**config.mk**
```make
export PLATFORM = ihp-sg13g2
export DESIGN_NAME = sram_lsu_flat
export DESIGN_NICKNAME = d
export VERILOG_FILES = /design/src/rtl/sram_lsu_if.sv /design/src/rtl/sram_lsu.sv /design/src/flat_wrapper.sv
export SDC_FILE = /design/constraint.sdc
export NUM_CORES = 1
export LEC_CHECK = 0
export ABC_AREA = 1
export BUFFER_PORTS_ARGS = -buffer_cell sg13g2_buf_2
export CORE_MARGIN = 30
export CORE_UTILIZATION = 53
export CTS_CLUSTER_DIAMETER = 200
export DETAILED_ROUTE_END_ITERATION = 12
export GPL_TIMING_DRIVEN = 0
export PLACE_DENSITY = 0.87
export SETUP_SLACK_MARGIN = 0.4
export SLEW_MARGIN = 15
export SYNTH_ARGS = -nofsm -noshare
export SYNTH_HDL_FRONTEND = slang
export SYNTH_SLANG_ARGS = --single-unit
```
**constraint.sdc**
```tcl
create_clock -name clk -period 7 [get_ports clk]
set_clock_uncertainty 0.1 [all_clocks]
set_input_delay 2.1 -clock clk [delete_from_list [all_inputs] [get_ports clk]]
set_output_delay 2.1 -clock clk [all_outputs]
set_load 0.03 [all_outputs]
```
**src/rtl/sram_lsu_if.sv**
```systemverilog
// Purpose: bundles the core request/response channels and the SRAM port of the load/store unit.
// Latency: none; wiring only.
// Backpressure: req_valid/req_ready on requests, rsp_valid/rsp_ready on load beats; SRAM port is unflowcontrolled.
//
// Ports (seen from the LSU, modport slave):
//   req_*   : request from the core (valid/ready, store flag, size, signed, address, store data, burst length)
//   rsp_*   : load data beats back to the core (valid/ready, extended data, last-beat flag)
//   wr_done : one-cycle pulse during the SRAM write cycle of a store
//   sram_*  : SRAM write enables, address, write data, combinational read data
interface sram_lsu_if;
    logic        req_valid;
    logic        req_ready;
    logic        req_we;
    logic [1:0]  req_size;
    logic        req_signed;
    logic [15:0] req_addr;
    logic [31:0] req_wdata;
    logic [3:0]  req_len;

    logic        rsp_valid;
    logic        rsp_ready;
    logic [31:0] rsp_rdata;
    logic        rsp_last;

    logic        wr_done;

    logic [3:0]  sram_wen;
    logic [15:0] sram_addr;
    logic [31:0] sram_wdata;
    logic [31:0] sram_rdata;

    // LSU side
    modport slave (
        input  req_valid, req_we, req_size, req_signed, req_addr, req_wdata, req_len,
        output req_ready,
        output rsp_valid, rsp_rdata, rsp_last,
        input  rsp_ready,
        output wr_done,
        output sram_wen, sram_addr, sram_wdata,
        input  sram_rdata
    );

    // Core/SRAM side
    modport master (
        output req_valid, req_we, req_size, req_signed, req_addr, req_wdata, req_len,
        input  req_ready,
        input  rsp_valid, rsp_rdata, rsp_last,
        output rsp_ready,
        input  wr_done,
        input  sram_wen, sram_addr, sram_wdata,
        output sram_rdata
    );
endinterface

```
**src/rtl/sram_lsu.sv**
```systemverilog
// Purpose: byte/half/word load-store initiator for the 64 KiB SRAM, with 1-16 beat load bursts.
// Latency: store writes the SRAM one edge after accept; each load beat is valid one edge after its READ cycle (2 cycles/beat).
// Backpressure: req_ready only in IDLE; rsp_ready low holds the current beat stable in RESP indefinitely.
//
// Ports:
//   clk  : single clock, rising edge
//   rst  : asynchronous active-high reset
//   bus  : sram_lsu_if.slave - request, response, wr_done and SRAM port
//
// Every output is a register or a decode of the state register (plus latched
// request fields), so there is no combinational path from req_* or rsp_ready.
module sram_lsu (
    input  logic       clk,
    input  logic       rst,
    sram_lsu_if.slave  bus
);

    typedef enum logic [1:0] {
        IDLE  = 2'd0,
        WRITE = 2'd1,
        READ  = 2'd2,
        RESP  = 2'd3
    } state_t;

    state_t      state;
    state_t      state_nxt;

    // Latched request fields. The store/load flag is not kept: it is encoded
    // by the choice of WRITE vs READ at accept time.
    logic [1:0]  size_q;
    logic        sgn_q;
    logic [15:0] addr_q;
    logic [31:0] wdata_q;
    logic [3:0]  cnt_q;      // remaining beats after the current one

    logic [31:0] rdata_q;
    logic        last_q;

    // Byte-lane write enables for a store of the latched size (size 11 = word).
    function automatic logic [3:0] size_mask(input logic [1:0] sz);
        logic [3:0] m;
        case (sz)
            2'b00:   m = 4'b0001;
            2'b01:   m = 4'b0011;
            default: m = 4'b1111;
        endcase
        return m;
    endfunction

    // Element stride for burst address advance.
    function automatic logic [15:0] size_step(input logic [1:0] sz);
        logic [15:0] s;
        case (sz)
            2'b00:   s = 16'd1;
            2'b01:   s = 16'd2;
            default: s = 16'd4;
        endcase
        return s;
    endfunction

    // Right-aligned load data with zero or sign extension; words pass through.
    function automatic logic [31:0] extend(input logic [31:0] d, input logic [1:0] sz,
                                           input logic sgn);
        logic [31:0] r;
        case (sz)
            2'b00:   r = {{24{sgn & d[7]}},  d[7:0]};
            2'b01:   r = {{16{sgn & d[15]}}, d[15:0]};
            default: r = d;
        endcase
        return r;
    endfunction

    // ------------------------------------------------------------------
    // State register
    // ------------------------------------------------------------------
    always_ff @(posedge clk or posedge rst) begin
        if (rst) begin
            state <= IDLE;
        end else begin
            state <= state_nxt;
        end
    end

    // ------------------------------------------------------------------
    // Next-state logic
    // ------------------------------------------------------------------
    always_comb begin
        state_nxt = state;
        case (state)
            IDLE: begin
                if (bus.req_valid) begin
                    state_nxt = bus.req_we ? WRITE : READ;
                end
            end
            WRITE: begin
                // single write cycle per store
                state_nxt = IDLE;
            end
            READ: begin
                state_nxt = RESP;
            end
            RESP: begin
                if (bus.rsp_ready) begin
                    state_nxt = (cnt_q == 4'd0) ? IDLE : READ;
                end
            end
            default: begin
                state_nxt = IDLE;
            end
        endcase
    end

    // ------------------------------------------------------------------
    // Datapath registers
    // ------------------------------------------------------------------
    always_ff @(posedge clk or posedge rst) begin
        if (rst) begin
            size_q  <= 2'b00;
            sgn_q   <= 1'b0;
            addr_q  <= 16'h0000;
            wdata_q <= 32'h0000_0000;
            cnt_q   <= 4'd0;
            rdata_q <= 32'h0000_0000;
            last_q  <= 1'b0;
        end else begin
            case (state)
                IDLE: begin
                    if (bus.req_valid) begin
                        size_q  <= bus.req_size;
                        sgn_q   <= bus.req_signed;
                        addr_q  <= bus.req_addr;
                        wdata_q <= bus.req_wdata;
                        // a store ignores req_len; clear the counter so no stale burst state lingers
                        cnt_q   <= bus.req_we ? 4'd0 : bus.req_len;
                    end
                end
                READ: begin
                    rdata_q <= extend(bus.sram_rdata, size_q, sgn_q);
                    last_q  <= (cnt_q == 4'd0);
                end
                RESP: begin
                    // advance only when the beat is consumed and more remain;
                    // the address stays put while the consumer stalls
                    if (bus.rsp_ready && (cnt_q != 4'd0)) begin
                        addr_q <= addr_q + size_step(size_q);
                        cnt_q  <= cnt_q - 4'd1;
                    end
                end
                default: begin
                end
            endcase
        end
    end

    // ------------------------------------------------------------------
    // Outputs
    // ------------------------------------------------------------------
    assign bus.req_ready  = (state == IDLE);
    assign bus.rsp_valid  = (state == RESP);
    assign bus.rsp_rdata  = rdata_q;
    assign bus.rsp_last   = last_q;
    assign bus.wr_done    = (state == WRITE);

    // Write enables are gated by state so an async reset in WRITE kills them at once.
    assign bus.sram_wen   = (state == WRITE) ? size_mask(size_q) : 4'b0000;
    assign bus.sram_addr  = addr_q;
    assign bus.sram_wdata = wdata_q;

endmodule

```
**src/flat_wrapper.sv**
```systemverilog
// flat-port wrapper written by rule: the top's interface ports become plain ports
module sram_lsu_flat 
  (clk, rst, bus_req_valid, bus_req_we, bus_req_size, bus_req_signed, bus_req_addr, bus_req_wdata, bus_req_len, bus_req_ready, bus_rsp_valid, bus_rsp_rdata, bus_rsp_last, bus_rsp_ready, bus_wr_done, bus_sram_wen, bus_sram_addr, bus_sram_wdata, bus_sram_rdata);
  sram_lsu_if bus_i ();
  input  logic clk;
  input  logic rst;
  input wire logic [$bits(bus_i.req_valid)-1:0] bus_req_valid;
  input wire logic [$bits(bus_i.req_we)-1:0] bus_req_we;
  input wire logic [$bits(bus_i.req_size)-1:0] bus_req_size;
  input wire logic [$bits(bus_i.req_signed)-1:0] bus_req_signed;
  input wire logic [$bits(bus_i.req_addr)-1:0] bus_req_addr;
  input wire logic [$bits(bus_i.req_wdata)-1:0] bus_req_wdata;
  input wire logic [$bits(bus_i.req_len)-1:0] bus_req_len;
  output wire logic [$bits(bus_i.req_ready)-1:0] bus_req_ready;
  output wire logic [$bits(bus_i.rsp_valid)-1:0] bus_rsp_valid;
  output wire logic [$bits(bus_i.rsp_rdata)-1:0] bus_rsp_rdata;
  output wire logic [$bits(bus_i.rsp_last)-1:0] bus_rsp_last;
  input wire logic [$bits(bus_i.rsp_ready)-1:0] bus_rsp_ready;
  output wire logic [$bits(bus_i.wr_done)-1:0] bus_wr_done;
  output wire logic [$bits(bus_i.sram_wen)-1:0] bus_sram_wen;
  output wire logic [$bits(bus_i.sram_addr)-1:0] bus_sram_addr;
  output wire logic [$bits(bus_i.sram_wdata)-1:0] bus_sram_wdata;
  input wire logic [$bits(bus_i.sram_rdata)-1:0] bus_sram_rdata;
  assign bus_i.req_valid = bus_req_valid;
  assign bus_i.req_we = bus_req_we;
  assign bus_i.req_size = bus_req_size;
  assign bus_i.req_signed = bus_req_signed;
  assign bus_i.req_addr = bus_req_addr;
  assign bus_i.req_wdata = bus_req_wdata;
  assign bus_i.req_len = bus_req_len;
  assign bus_req_ready = bus_i.req_ready;
  assign bus_rsp_valid = bus_i.rsp_valid;
  assign bus_rsp_rdata = bus_i.rsp_rdata;
  assign bus_rsp_last = bus_i.rsp_last;
  assign bus_i.rsp_ready = bus_rsp_ready;
  assign bus_wr_done = bus_i.wr_done;
  assign bus_sram_wen = bus_i.sram_wen;
  assign bus_sram_addr = bus_i.sram_addr;
  assign bus_sram_wdata = bus_i.sram_wdata;
  assign bus_i.sram_rdata = bus_sram_rdata;
  sram_lsu u_core (.clk(clk), .rst(rst), .bus(bus_i));
endmodule
```
**ihp-sg13g2_excerpts/config.mk**
```make
# Some lines of ihp-sg13g2/config.mk
# The design's config.mk overrides what is set with ?=.
export DONT_USE_CELLS += \
sg13g2_lgcp_1 \
sg13g2_sighold \
sg13g2_slgcp_1 \
sg13g2_dfrbp_2
export CORE_MARGIN ?= 17.5
export PLACE_DENSITY ?= 0.65
export MIN_ROUTING_LAYER    ?= Metal2
export MAX_ROUTING_LAYER    ?= Metal5
```
**ihp-sg13g2_excerpts/tech.lef**
```lef
# Some lines of ihp-sg13g2/lef/sg13g2_tech.lef
LAYER Metal1
  TYPE ROUTING ;
  DIRECTION HORIZONTAL ;
  PITCH 0.42 ;
  WIDTH 0.16 ;
END Metal1
LAYER Metal2
  TYPE ROUTING ;
  DIRECTION VERTICAL ;
  PITCH 0.48 ;
  WIDTH 0.20 ;
END Metal2
LAYER Metal3
  TYPE ROUTING ;
  DIRECTION HORIZONTAL ;
  PITCH 0.42 ;
  WIDTH 0.20 ;
END Metal3
LAYER Metal4
  TYPE ROUTING ;
  DIRECTION VERTICAL ;
  PITCH 0.48 ;
  WIDTH 0.20 ;
END Metal4
LAYER Metal5
  TYPE ROUTING ;
  DIRECTION HORIZONTAL ;
  PITCH 0.42 ;
  WIDTH 0.20 ;
END Metal5
# Some lines of ihp-sg13g2/lef/sg13g2_stdcell.lef
SITE CoreSite
  CLASS CORE ;
  SIZE 0.48 BY 3.78 ;
END CoreSite
```
**ihp-sg13g2_excerpts/setRC.tcl**
```tcl
# Some lines of ihp-sg13g2/setRC.tcl
# kohm/um and pF/um, for estimates until the routed wires are extracted.
set_layer_rc -layer Metal2 -resistance 2.53519E-03 -capacitance 1.69121E-04
set_layer_rc -layer Metal3 -resistance 1.54329E-03 -capacitance 1.82832E-04
set_layer_rc -layer Metal4 -resistance 6.31424E-04 -capacitance 1.66454E-04
set_layer_rc -layer Metal5 -resistance 6.84051E-04 -capacitance 8.57431E-05
set_wire_rc -signal -resistance 2.07259E-03 -capacitance 1.73072E-04
set_wire_rc -clock -resistance 2.48603E-03 -capacitance 1.44812E-04
```
**ihp-sg13g2_excerpts/cells.lib**
```liberty
/* An excerpt, not the whole library; the values are those that the flow read. Cells: for some kinds
   of gate, the type with the most instances after synthesis of run 1. It also covers part of the
   worst setup path after synthesis of run 1. Some of that path's arcs have their delay table, with
   only the index points near the path's slews and loads. Everything else is left out. */
/* ihp-sg13g2/lib/sg13g2_stdcell_typ_1p20V_25C.lib */
library (sg13g2_stdcell_typ_1p20V_25C) {
  delay_model : table_lookup;
  capacitive_load_unit (1,pf);
  leakage_power_unit : "1pW";
  time_unit : "1ns";
  voltage_unit : "1V";
  nom_temperature : 25;
  nom_voltage : 1.2;
  operating_conditions (sg13g2_stdcell_typ_1p20V_25C) {
    process : 1;
    temperature : 25;
    voltage : 1.2;
  }
  lu_table_template (TIMING_DELAY_7x7ds1) {
    variable_1 : input_net_transition;
    variable_2 : total_output_net_capacitance;
  }
  cell (sg13g2_buf_1) {
    area : 7.2576;
    pin (X) {
      direction : "output";
      function : "A";
      timing () {
        related_pin : "A";
        timing_sense : positive_unate;
        timing_type : combinational;
        cell_rise (TIMING_DELAY_7x7ds1) {
          index_1 ("0.0186, 0.0966, 0.174, 0.3294, 0.6408");
          index_2 ("0.001, 0.0234, 0.039");
          values ( \
            "0.0497009, 0.115315, 0.158891", \
            "0.0829743, 0.149228, 0.192875", \
            "0.103788, 0.170779, 0.214343", \
            "0.132908, 0.202704, 0.246186", \
            "0.172056, 0.249008, 0.292117" \
          );
        }
      }
    }
    pin (A) {
      direction : "input";
      capacitance : 0.00226339;
    }
  }
  cell (sg13g2_dfrbpq_1) {
    area : 48.9888;
    cell_leakage_power : 510.516;
    pin (Q) {
      direction : "output";
      function : "IQ";
      timing () {
        related_pin : "CLK";
        timing_sense : non_unate;
        timing_type : rising_edge;
        cell_rise (TIMING_DELAY_7x7ds1) {
          index_1 ("0.0186, 0.0966");
          index_2 ("0.001, 0.0234");
          values ( \
            "0.156312, 0.221556", \
            "0.193883, 0.259702" \
          );
        }
      }
    }
    pin (CLK) {
      direction : "input";
      capacitance : 0.00276968;
    }
    pin (D) {
      direction : "input";
      capacitance : 0.00141962;
    }
    pin (RESET_B) {
      direction : "input";
      capacitance : 0.00508666;
    }
    ff (IQ,IQN) {
      clear : "RESET_B'";
      clocked_on : "CLK";
      next_state : "D";
    }
  }
  cell (sg13g2_inv_1) {
    area : 5.4432;
    cell_leakage_power : 63.0032;
    pin (Y) {
      direction : "output";
      function : "!(A)";
      timing () {
        related_pin : "A";
        timing_sense : negative_unate;
        timing_type : combinational;
        cell_fall (TIMING_DELAY_7x7ds1) {
          index_1 ("0.0186, 0.0966, 0.174");
          index_2 ("0.001, 0.0234, 0.039");
          values ( \
            "0.0198838, 0.0721482, 0.106608", \
            "0.0396842, 0.11785, 0.155482", \
            "0.0504068, 0.151895, 0.196172" \
          );
        }
      }
    }
    pin (A) {
      direction : "input";
      capacitance : 0.00286745;
    }
  }
  cell (sg13g2_nand2_1) {
    area : 7.2576;
    cell_leakage_power : 81.2456;
    pin (Y) {
      direction : "output";
      function : "!(A*B)";
    }
    pin (A) {
      direction : "input";
      capacitance : 0.00288593;
    }
    pin (B) {
      direction : "input";
      capacitance : 0.00297812;
    }
  }
  cell (sg13g2_nor3_1) {
    area : 9.072;
    pin (Y) {
      direction : "output";
      function : "!(A+B+C)";
      timing () {
        related_pin : "C";
        timing_sense : negative_unate;
        timing_type : combinational;
        cell_rise (TIMING_DELAY_7x7ds1) {
          index_1 ("0.0186, 0.0966, 0.174");
          index_2 ("0.0234, 0.039, 0.0648");
          values ( \
            "0.255903, 0.392517, 0.618077", \
            "0.28532, 0.42247, 0.648649", \
            "0.315647, 0.452484, 0.678887" \
          );
        }
      }
    }
    pin (A) {
      direction : "input";
      capacitance : 0.00301098;
    }
    pin (B) {
      direction : "input";
      capacitance : 0.00302226;
    }
    pin (C) {
      direction : "input";
      capacitance : 0.00289876;
    }
  }
}
```
== Word level (Yosys, flattened, before mapping) ==
Cells that the tools add are included.

* Register bits after elaboration: 90
* Bits of input ports: 92
* Output and inout bits: 88
* Logic and storage cells: 46

* Add/subtract/negate cells: 2
* Eq/ne operators: 7
* Muxes and demuxes: 18
* Bitwise operators: 2
* Reductions and logical operators: 9

{| class="wikitable"
|+ Operators by type and width
! cell !! count
|-
| $mux 16 || 4
|-
| $pmux 32 s2 || 1
|-
| $pmux 16 s2 || 1
|-
| $add 16x16->16 || 1
|-
| $mux 4 || 4
|-
| $pmux 4 s2 || 2
|-
| $mux 2 || 4
|-
| $pmux 2 s4 || 1
|-
| $pmux 3 s2 || 1
|-
| $eq 2x1->1 const B || 2
|-
| $eq 2x2->1 const B || 2
|-
| $logic_not 2->1 || 2
|-
| $logic_not 4->1 || 1
|-
| $ne 2x1->1 const B || 2
|-
| $reduce_and 2->1 || 2
|-
| $reduce_bool 4->1 || 1
|-
| $sub 4x1->4 const B || 1
|-
| $reduce_and 3->1 || 1
|-
| $and 1x1->1 || 2
|-
| $ne 2x2->1 const B || 1
|-
| $reduce_bool 2->1 || 1
|-
| $logic_and 1x1->1 || 1
|}

== Depth between registers and ports, before layout ==
Gate-level depths: netlist of run 1.

* Depth in word-level cells: 7
* Mapped depth: 13
* Depth with buffers taken out: 13

== Worst setup path after synthesis of run 1 ==
OpenSTA, ideal clock, no wires.

* Path type: flip-flop to output port
* From: register u_core.size_q[1]
* To: output port bus_sram_wen[3]
* Arrival: 0.990 ns
* Required time: 4.800 ns
* Setup slack: 3.810 ns
* Stages on the path, launching flop included: 5
* Buffers on the path: 2
* Cell sequence: dfrbpq_1 -> buf_1 -> inv_1 -> nor3_1 -> buf_1

* Word-level cells in the longest chain between the ends: 3
* Elaborated cells between the ends (all ways): 4
* Classes of those cells: eq/ne: 1; mux: 2; reduce/logical: 1

{| class="wikitable"
|+ Ends and longest elaborated chain
! what !! RTL line !! text
|-
| from (decl) || sram_lsu.sv:30 || <nowiki>logic [1:0] size_q;</nowiki>
|-
| from (signal assigned) || sram_lsu.sv:129 || <nowiki>size_q <= bus.req_size;</nowiki>
|-
| $eq 2x1->1 / $logic_not 2->1 (equally long branches) || sram_lsu.sv:42 || <nowiki>case (sz)</nowiki>
|-
| $pmux 4 s2 * || sram_lsu.sv:42 ||
|-
| $mux 4 * || sram_lsu.sv:165 || <nowiki>assign bus.sram_wen = (state == WRITE) ? size_mask(size_q) : 4'b0000;</nowiki>
|-
| to (decl) || flat_wrapper.sv:20 || <nowiki>output wire logic [$bits(bus_i.sram_wen)-1:0] bus_sram_wen;</nowiki>
|}

Every way passes the cells marked *; elsewhere a longest branch is shown, timed or not.

== Worst setup path after layout of run 1 ==
* From: register u_core.state[1]
* To: output port bus_rsp_valid

* Word-level cells in the longest chain between the ends: 1

{| class="wikitable"
|+ Ends and longest elaborated chain
! what !! RTL line !! text
|-
| from (decl) || sram_lsu.sv:25 || <nowiki>state_t state;</nowiki>
|-
| from (signal assigned) || sram_lsu.sv:80 || <nowiki>state <= state_nxt;</nowiki>
|-
| $eq 2x2->1 || sram_lsu.sv:159 || <nowiki>assign bus.rsp_valid = (state == RESP);</nowiki>
|-
| to (decl) || flat_wrapper.sv:15 || <nowiki>output wire logic [$bits(bus_i.rsp_valid)-1:0] bus_rsp_valid;</nowiki>
|}

Every way passes these cells.

== Cells and area after synthesis of run 1, for the excerpt's cell types ==
{| class="wikitable"
|+ Instances and area
! cell type !! count !! area of all instances (um^2)
|-
| dfrbpq_1 || 90 || 4409.0
|-
| inv_1 || 50 || 272.2
|-
| nand2_1 || 48 || 348.4
|-
| buf_1 || 17 || 123.4
|-
| nor3_1 || 5 || 45.4
|-
| types not in the excerpt (18) || 168 || 2021.9
|-
| all cells || 378 || 7220.2
|}

== Worst setup path after synthesis of run 1, arc by arc ==
OpenSTA, ideal clock, no wires.

* Path type: flip-flop to output port
* Clock arrival at the launching flip-flop: 0.0000 ns

{| class="wikitable"
|+ Arcs
! cell type !! arc !! transitions !! input slew (ns) !! fanout !! output load (pF) !! arc delay (ns) !! arrival at the output (ns)
|-
| dfrbpq_1 || CLK -> Q || rise -> rise || 0.0000 || 3 || 0.0133 || 0.1831 || 0.1831
|-
| buf_1 || A -> X || rise -> rise || 0.0643 || 10 || 0.0289 || 0.1505 || 0.3336
|-
| inv_1 || A -> Y || rise -> fall || 0.1259 || 3 || 0.0087 || 0.0736 || 0.4072
|-
| nor3_1 || C -> Y || fall -> rise || 0.0523 || 2 || 0.0323 || 0.3466 || 0.7538
|-
| buf_1 || A -> X || rise -> rise || 0.4307 || 1 || 0.0300 || 0.2361 || 0.9900
|}

* Arrival: 0.9900 ns
* Required time: 4.8000 ns
* Setup slack: 3.8100 ns

==> results of run 1 <==
-- power by group --
part           internal (mW)  switching [mW]
clock                  0.175           0.126
combinational          0.340           0.586
sequential              1.05          0.0971
-- sequential cells by signal, summed over array words and instances (netlist names) --
signal,cells
u_core.bus.sram_addr,16
u_core.bus.rsp_rdata,32
u_core.bus.rsp_last,1
u_core.sgn_q,1
u_core.state,2
u_core.bus.sram_wdata,32
u_core.cnt_q,4
u_core.size_q,2
-- logic make-up after synthesis --
| group | after synthesis | share of synthesized area |
|---|---|---|
| XOR/XNOR | 5 | 0.0101 |
| AND/OR/NAND/NOR | 85 | 0.0955 |
| multiplexers | 41 | 0.103 |
| flip-flops | 90 | 0.611 |
| AO/OA/AOI/OAI | 87 | 0.123 |
| buffers and inverters | 70 | 0.0580 |
-- area by class of cell --
type,count,share of cell area
clock buffer,17,0.0412
inverter,52,0.0301
clock inverter,6,0.00343
sequential,90,0.463
multi-input combinational,218,0.251
timing repair buffer,213,0.197
buffer,18,0.0139
-- path summary, 6_finish.rpt --
kind / depth (start not counted) / from / slack [ns] / end
hold / removal: 2 / u_core.bus.rsp_rdata[21] / 0.20 / u_core.bus.rsp_rdata[21]
setup reg to reg: 12 / u_core.state[1] / 4.81 / u_core.bus.sram_addr[2]
max in group asynchronous: 6 / rst / 4.06 / u_core.bus.rsp_rdata[4]
hold reg to reg: 2 / u_core.bus.rsp_rdata[21] / 0.20 / u_core.bus.rsp_rdata[21]
min in group asynchronous: 4 / rst / 2.19 / u_core.bus.rsp_rdata[2]
setup / recovery: 6 / u_core.state[1] / 3.33 / bus_rsp_valid
-- synth_stat cells (all sizes together) (4+ instances only) --
cell | count | area share
a21o | 9 | 0.016
nor2 | 10 | 0.010
buf | 18 | 0.018
a22oi | 30 | 0.045
nand2 | 49 | 0.050
nor3 | 7 | 0.011
a21oi | 18 | 0.023
inv | 52 | 0.040
o21ai | 29 | 0.036
nand3 | 10 | 0.013
dfrbpq | 90 | 0.61
xnor2 | 4 | 0.0080
nand4 | 4 | 0.0060
mux2 | 41 | 0.10
-- worst min-delay path, stage by stage (launching register included) --
cell and delay, ns:
dfrbpq_1 0.18, inv_1 0.03, a22oi_1 0.05
-- metal layers --
layer   vias to the layer above  GRT usage  wire (um)
Metal5                        -          0          0
Metal4                        0    0.00817       1090
Metal3                      108      0.120       8140
Metal2                     1757      0.228      11100
Metal1                     1826          -          -
-- stage by stage --
stage	std cells	util	hold WS [ns]
after floorplan	378	-	0.178
final	614	0.722	0.201
after detailed placement	591	0.690	0.187
after global routing	614	0.722	0.211
after global placement	557	0.671	0.184
after CTS	614	0.722	0.198
==> results.cfg, run 1 <==
[critical_path]
slowest_delay_ns = 0.25
path_common_cell = buf_1
cp_slowest_cell = dfrbpq_1
crit_type = flop to primary output
cp_top_family = buffers and inverters
crit_arrival_ns = 1.47
cp-start-kind = flop
worstPathMaxFanout = 8
end_kind = primary output
worstPathRequired_ns = 4.80
path_buf_inv = 5
crit_chain = nand2_1 > buf_1 > inv_1 > buf_1 > buf_1 > buf_2

[outcome]
status = finished with violations
violations = fanout limit

[floorplanning]
design.die.area_um2 = 31200
taps = 0
initial_core_util = 0.548
die-width_um = 177
core-area_um2 = 13200
die_y_um = 177
io_pins = 180
fp-row-count = 30

[sta]
drv_slew = 0
fin_crit_sh = 0.524
hold_violations = 0
fin_tns_setup_ns = 0
worst_pin_slew_ns = 0.309
rsz0062_at_grt = no
worst_slack_ns = 3.33
slew_headroom = 0.877
fmax_mhz = 273
fanout_violations = 1
fin_crit_ns = 3.67
setup_viol = 0

[place]
port_buffers = 179
place_area_um2 = 9090
place_ws_ns = 3.53
hpwl_um = 17000
place_congestion = 0.591

[final_layout]
final_common_cell = buf_2
nNetsFinal = 702
diodes = 0
mostFrequentLayoutCells = buf_2 (180), dfrbpq_1 (90), inv_1 (56)
fillers = 587
drive_above_1_share = 0.331
multiInputGateArea_um2 = 2390
syn2layout_area_growth_pct = 31.8
fin_area_um2 = 9520
seqCellArea_um2 = 4410

[routing]
post-route-drc-count = 0
drt-pass1-iter-count = 4
vias = 3691
dr.first_iter.drc_count = 270
drt_wl_total_um = 20300
drt-vias-per-instance = 6.01
ant_nets = 0
avgRoutedWirePerCell_um = 33.1

[logic_synthesis]
ys_warn_count = 1
synth_cell_types = 23
ys.flop_type = dfrbpq_1
avgSynthCellArea_um2 = 19.1
synth-seq-cells = 90
syn-num-nets = 470
synth-seq-area-share = 0.611
netlist_instances = 378
synth_area_um2 = 7220

[cts]
clk_path_buf_depth = 2
clockRootBuffer = buf_4
cts_hold_buf = 0
path_clk_slew_ns = 0.04
cts_tree = done
clock_latency_ns = 0.33
cts_setup_buffers = 0
cts_resized = 0
clock_sinks = 90
h-tree-depth = 4
cts_made_buffers = 17

[global_route]
grt_pass1_wl_um = 28900
gr-usage-all-layers = 0.0858
grt-ovfl-total = 0
grt_max_degree = 17
grt_pass1_vias = 3710
antenna_found_initial = 0

[power_and_ir_drop]
p_leak_nw = 299
power_mw = 2.37
power.density_nw_per_um2 = 249
peakVddDrop_v = 0.00339

[flow_run]
max-cap-violations = 0

[min_path]
holdCritPathClass = flop to flop
No activity file was read; power rests on OpenSTA's default activity.
==> run 2: changes to the inputs <==
--- a/config.mk
+++ b/config.mk
@@ -8,11 +8,11 @@
 export ABC_AREA = 1
 export BUFFER_PORTS_ARGS = -buffer_cell sg13g2_buf_2
 export CORE_MARGIN = 30
-export CORE_UTILIZATION = 53
+export CORE_UTILIZATION = 49
 export CTS_CLUSTER_DIAMETER = 200
 export DETAILED_ROUTE_END_ITERATION = 12
 export GPL_TIMING_DRIVEN = 0
-export PLACE_DENSITY = 0.87
+export PLACE_DENSITY = 0.82
 export SETUP_SLACK_MARGIN = 0.4
 export SLEW_MARGIN = 15
 export SYNTH_ARGS = -nofsm -noshare
==> constraint.sdc (replaced) <==
create_clock -name clk -period 3.6 [get_ports clk]
set_clock_uncertainty 0.1 [all_clocks]
set_input_delay 1.08 -clock clk [delete_from_list [all_inputs] [get_ports clk]]
set_output_delay 1.08 -clock clk [all_outputs]
set_load 0.03 [all_outputs]
==> results.cfg, run 2 (synthesis gave the netlist of run 1 again) <==
[routing]
avgRoutedWirePerCell_um = 33.7
ant_nets = 0
post-route-drc-count = 0
drt-pass1-iter-count = 4
dr.first_iter.drc_count = 211
drt-vias-per-instance = 5.89
vias = 3617
drt_wl_total_um = 20700

[cts]
cts_made_buffers = 17
clock_sinks = 90
clock_latency_ns = 0.33
clk_path_buf_depth = 2
h-tree-depth = 4
path_clk_slew_ns = 0.04
cts_hold_buf = 0
clockRootBuffer = buf_4
cts_resized = 0
cts_setup_buffers = 0
cts_tree = done

[floorplanning]
fp-row-count = 32
design.die.area_um2 = 32900
die_y_um = 181
initial_core_util = 0.494
io_pins = 180
taps = 0
die-width_um = 181
core-area_um2 = 14600

[place]
port_buffers = 179
place_ws_ns = 1.18
hpwl_um = 17400
place_congestion = 0.584
dp_cells = 591

[power_and_ir_drop]
peakVddDrop_v = 0.00527
p_leak_nw = 382
power_mw = 4.63
power.density_nw_per_um2 = 486

[sta]
slew_headroom = 0.877
hold_violations = 0
fin_crit_sh = 0.741
fin_crit_ns = 2.67
worst_slack_ns = 0.934
drv_slew = 0
setup_viol = 0
worst_pin_slew_ns = 0.309
timing.hold.ws_ns = 0.196
fanout_violations = 1
fmax_mhz = 375
rsz0062_at_grt = no
fin_tns_setup_ns = 0

[final_layout]
finalNonFillerCells = 614
diodes = 0
fillers = 750
nNetsFinal = 702
drive_above_1_share = 0.331
multiInputGateArea_um2 = 2390
final_common_cell = buf_2
seqCellArea_um2 = 4410
mostFrequentLayoutCells = buf_2 (180), dfrbpq_1 (90), inv_1 (56)
syn2layout_area_growth_pct = 31.8

[critical_path]
worstPathMaxFanout = 8
crit_type = flop to primary output
end_kind = primary output
cp-start-kind = flop
worstPathRequired_ns = 2.42
crit_arrival_ns = 1.49

[global_route]
grt-ovfl-total = 0
antenna_found_initial = 0
grt_pass1_vias = 3703
gr-usage-all-layers = 0.0821
grt_pass1_wl_um = 29700
grt_max_degree = 17

[outcome]
status = finished with violations
violations = fanout limit

[flow_run]
max-cap-violations = 0

[min_path]
holdCritPathClass = flop to flop
run 2: cell counts in the layout (fill, tap and decap cells not counted):
No cell type changed its count.
run 2: path summary, 6_finish.rpt:
kind	start	end	slack, ns	depth (start not counted)
setup / recovery	u_core.state[1]	bus_rsp_valid	0.93	6
hold / removal	u_core.bus.rsp_rdata[18]	u_core.bus.rsp_rdata[18]	0.20	2
setup reg to reg	u_core.size_q[1]	u_core.bus.sram_addr[15]	1.37	13
hold reg to reg	u_core.bus.rsp_rdata[18]	u_core.bus.rsp_rdata[18]	0.20	2
max in group asynchronous	rst	u_core.bus.rsp_rdata[10]	1.52	7
min in group asynchronous	rst	u_core.state[1]	1.17	4
run 2: worst max-delay path, stage by stage (launching register included):
cell,delay [ns]
dfrbpq_1,0.24
nand2_1,0.15
buf_1,0.18
inv_1,0.11
buf_1,0.19
buf_1,0.14
buf_2,0.14
run 2: final cells by class:
class / count / area share
clock buffer: 17 / 0.0412
clock inverter: 6 / 0.00343
multi-input combinational: 218 / 0.251
sequential: 90 / 0.463
inverter: 52 / 0.0301
timing repair buffer: 213 / 0.197
buffer: 18 / 0.0139
run 2: per-layer routing:
| metal | GRT usage | wire length [um] | part of all wire |
|---|---|---|---|
| Metal2 | 0.231 | 12100 | 0.59 |
| Metal3 | 0.111 | 7890 | 0.38 |
| Metal4 | 0.000933 | 682 | 0.033 |
| Metal5 | 0 | 0 | 0 |
run 2: per-stage QoR:
stage               utilization  area, um^2
global placement          0.605        8850
CTS                       0.650        9520
finish                    0.650        9520
detailed placement        0.621        9090
global route              0.650        9520
floorplan                     -        7220
run 2: power breakdown:
group | switching (mW) | internal, mW
clock network | 0.253 | 0.340
logic | 1.15 | 0.662
registers | 0.186 | 2.04
==> run 3: changes to the inputs <==
--- a/config.mk
+++ b/config.mk
@@ -8,11 +8,11 @@
 export ABC_AREA = 1
 export BUFFER_PORTS_ARGS = -buffer_cell sg13g2_buf_2
 export CORE_MARGIN = 30
-export CORE_UTILIZATION = 49
+export CORE_UTILIZATION = 44
 export CTS_CLUSTER_DIAMETER = 200
 export DETAILED_ROUTE_END_ITERATION = 12
 export GPL_TIMING_DRIVEN = 0
-export PLACE_DENSITY = 0.82
+export PLACE_DENSITY = 0.77
 export SETUP_SLACK_MARGIN = 0.4
 export SLEW_MARGIN = 15
 export SYNTH_ARGS = -nofsm -noshare
==> constraint.sdc (replaced) <==
create_clock -name clk -period 2.4 [get_ports clk]
set_clock_uncertainty 0.1 [all_clocks]
set_input_delay 0.72 -clock clk [delete_from_list [all_inputs] [get_ports clk]]
set_output_delay 0.72 -clock clk [all_outputs]
set_load 0.03 [all_outputs]
==> results.cfg, run 3 (synthesis gave the netlist of run 1 again) <==
[min_path]
holdCritPathClass = flop to flop

[floorplanning]
io_pins = 180
die_y_um = 188
taps = 0
initial_core_util = 0.453
design.die.area_um2 = 35400
die-width_um = 188
fp-row-count = 33
core-area_um2 = 15900

[power_and_ir_drop]
power.density_nw_per_um2 = 725
peakVddDrop_v = 0.0101
switching_share = 0.341
power.switching_mw = 2.39
comb_power_share = 0.397
seq_power_share = 0.476
pwr-share-clk = 0.127
p_leak_nw = 456
p_int_mw = 4.64

[cts]
cts_made_buffers = 17
path_clk_slew_ns = 0.04
clock_latency_ns = 0.34
cts_tree = done
cts_hold_buf = 0
clk_path_buf_depth = 2
clockRootBuffer = buf_4
clock_sinks = 90
h-tree-depth = 4

[sta]
fin_tns_setup_ns = 0
drv_slew = 0
rsz0062_at_grt = no
fin_crit_sh = 0.803
setup_viol = 0
worst_pin_slew_ns = 0.309
fin_crit_ns = 1.93
fanout_violations = 1
slew_headroom = 0.877
fmax_mhz = 519
hold_violations = 0

[routing]
avgRoutedWirePerCell_um = 33.0
dr.first_iter.drc_count = 194
drt-metal2-wl_um = 11500
drt_wl_total_um = 20700
metal4_length_um = 683
drt-pass1-iter-count = 4
wl_metal3_um = 8510
post-route-drc-count = 0
drt-vias-per-instance = 5.91
ant_nets = 0
vias = 3715

[global_route]
grt_pass1_wl_um = 29900
grt_max_degree = 17
grt-ovfl-total = 0
gr-usage-all-layers = 0.0776
grt_pass1_vias = 3830
antenna_found_initial = 0

[critical_path]
worstPathRequired_ns = 1.58
crit_arrival_ns = 1.11
cp-start-kind = flop
crit_type = flop to primary output
end_kind = primary output
rrSetupSlack_ns = 0.49
worstPathMaxFanout = 8

[outcome]
status = finished with violations
violations = fanout limit

[final_layout]
drive_above_1_share = 0.342
final_common_cell = buf_2
syn2layout_area_growth_pct = 34.4
fin_area_um2 = 9710
nNetsFinal = 717
mostFrequentLayoutCells = buf_2 (179), dfrbpq_1 (87), buf_1 (61)
diodes = 0
fillers = 834

[place]
port_buffers = 179
place_congestion = 0.588
hpwl_um = 17200
place_area_um2 = 9090

[flow_run]
max-cap-violations = 0
-- run 3: changes by cell type in the layout (fill, tap and decap cells not counted), moves of 2 or more --
cell      delta
inv_2        +2
buf_4        +4
dfrbpq_2     +3
buf_1       +10
dfrbpq_1     -3
buf_8        +2
inv_1        -2
-- run 3: metrics by stage --
stage / cells / hold WS (ns) / utilization / power [mW] / setup WS (ns)
6_report: 629 / 0.199 / 0.609 / 7.03 / 0.472
5_1_grt: 629 / 0.208 / 0.609 / 7.38 / 0.376
4_1_cts: 615 / 0.198 / 0.601 / 7.02 / 0.368
3_5_place_dp: 591 / 0.186 / 0.571 / 6.08 / 0.203
3_3_place_gp: 557 / 0.184 / 0.555 / 5.91 / 0.224
2_1_floorplan: 378 / 0.178 / - / 4.96 / 0.587
-- run 3: path summary, 6_finish.rpt --
check,startpoint,end,cells past startpoint
worst min register to register,u_core.bus.rsp_rdata[20],u_core.bus.rsp_rdata[20],2
worst max-delay path,u_core.size_q[1],bus_sram_wen[3],6
worst max register to register,u_core.bus.sram_addr[2],u_core.bus.sram_addr[14],12
max in group asynchronous,rst,u_core.bus.rsp_rdata[21],5
min in group asynchronous,rst,u_core.state[1],3
worst min-delay path,u_core.bus.rsp_rdata[20],u_core.bus.rsp_rdata[20],2
-- run 3: cell type report --
| class | instances | area [um^2] | share of cell area |
|---|---|---|---|
| Buffer | 18 | 151 | 0.0155 |
| Clock buffer | 17 | 392 | 0.0404 |
| Clock inverter | 6 | 32.7 | 0.00337 |
| Inverter | 52 | 290 | 0.0299 |
| Multi-Input combinational cell | 218 | 2400 | 0.248 |
| Sequential cell | 90 | 4410 | 0.455 |
| Timing Repair Buffer | 228 | 2020 | 0.208 |
-- run 3: metal layers --
layer | up-vias | GRT usage | share of wire
Metal4 | 0 | 0.000742 | 0.033
Metal1 | 1855 | - | -
Metal3 | 115 | 0.113 | 0.41
Metal2 | 1745 | 0.207 | 0.56
Metal5 | - | 0 | 0
-- run 3: critical path, stage by stage, from the launching register on --
cell and delay, ns:
dfrbpq_2 0.21, buf_8 0.08, buf_8 0.07, inv_1 0.06, nor3_2 0.13, buf_1 0.10
buf_4 0.11
-- run 3: timing repair --
action / in CTS / in global routing
hold endpoints to repair: 0 / 0
resized for setup: 12 / 6
pin swaps: 1 / 6
setup endpoints to repair: 14 / 14
setup buffers: 1 / 14
-- run 3: power by group through the flow --
stage | Sequential, mW | Clock, mW | Combinational, mW
floorplan | 3.92 | 0 | 1.04
global placement | 3.34 | 0 | 2.58
detailed placement | 3.36 | 0 | 2.72
CTS | 3.35 | 0.913 | 2.76
global route | 3.41 | 0.964 | 3.01
finish | 3.35 | 0.894 | 2.79
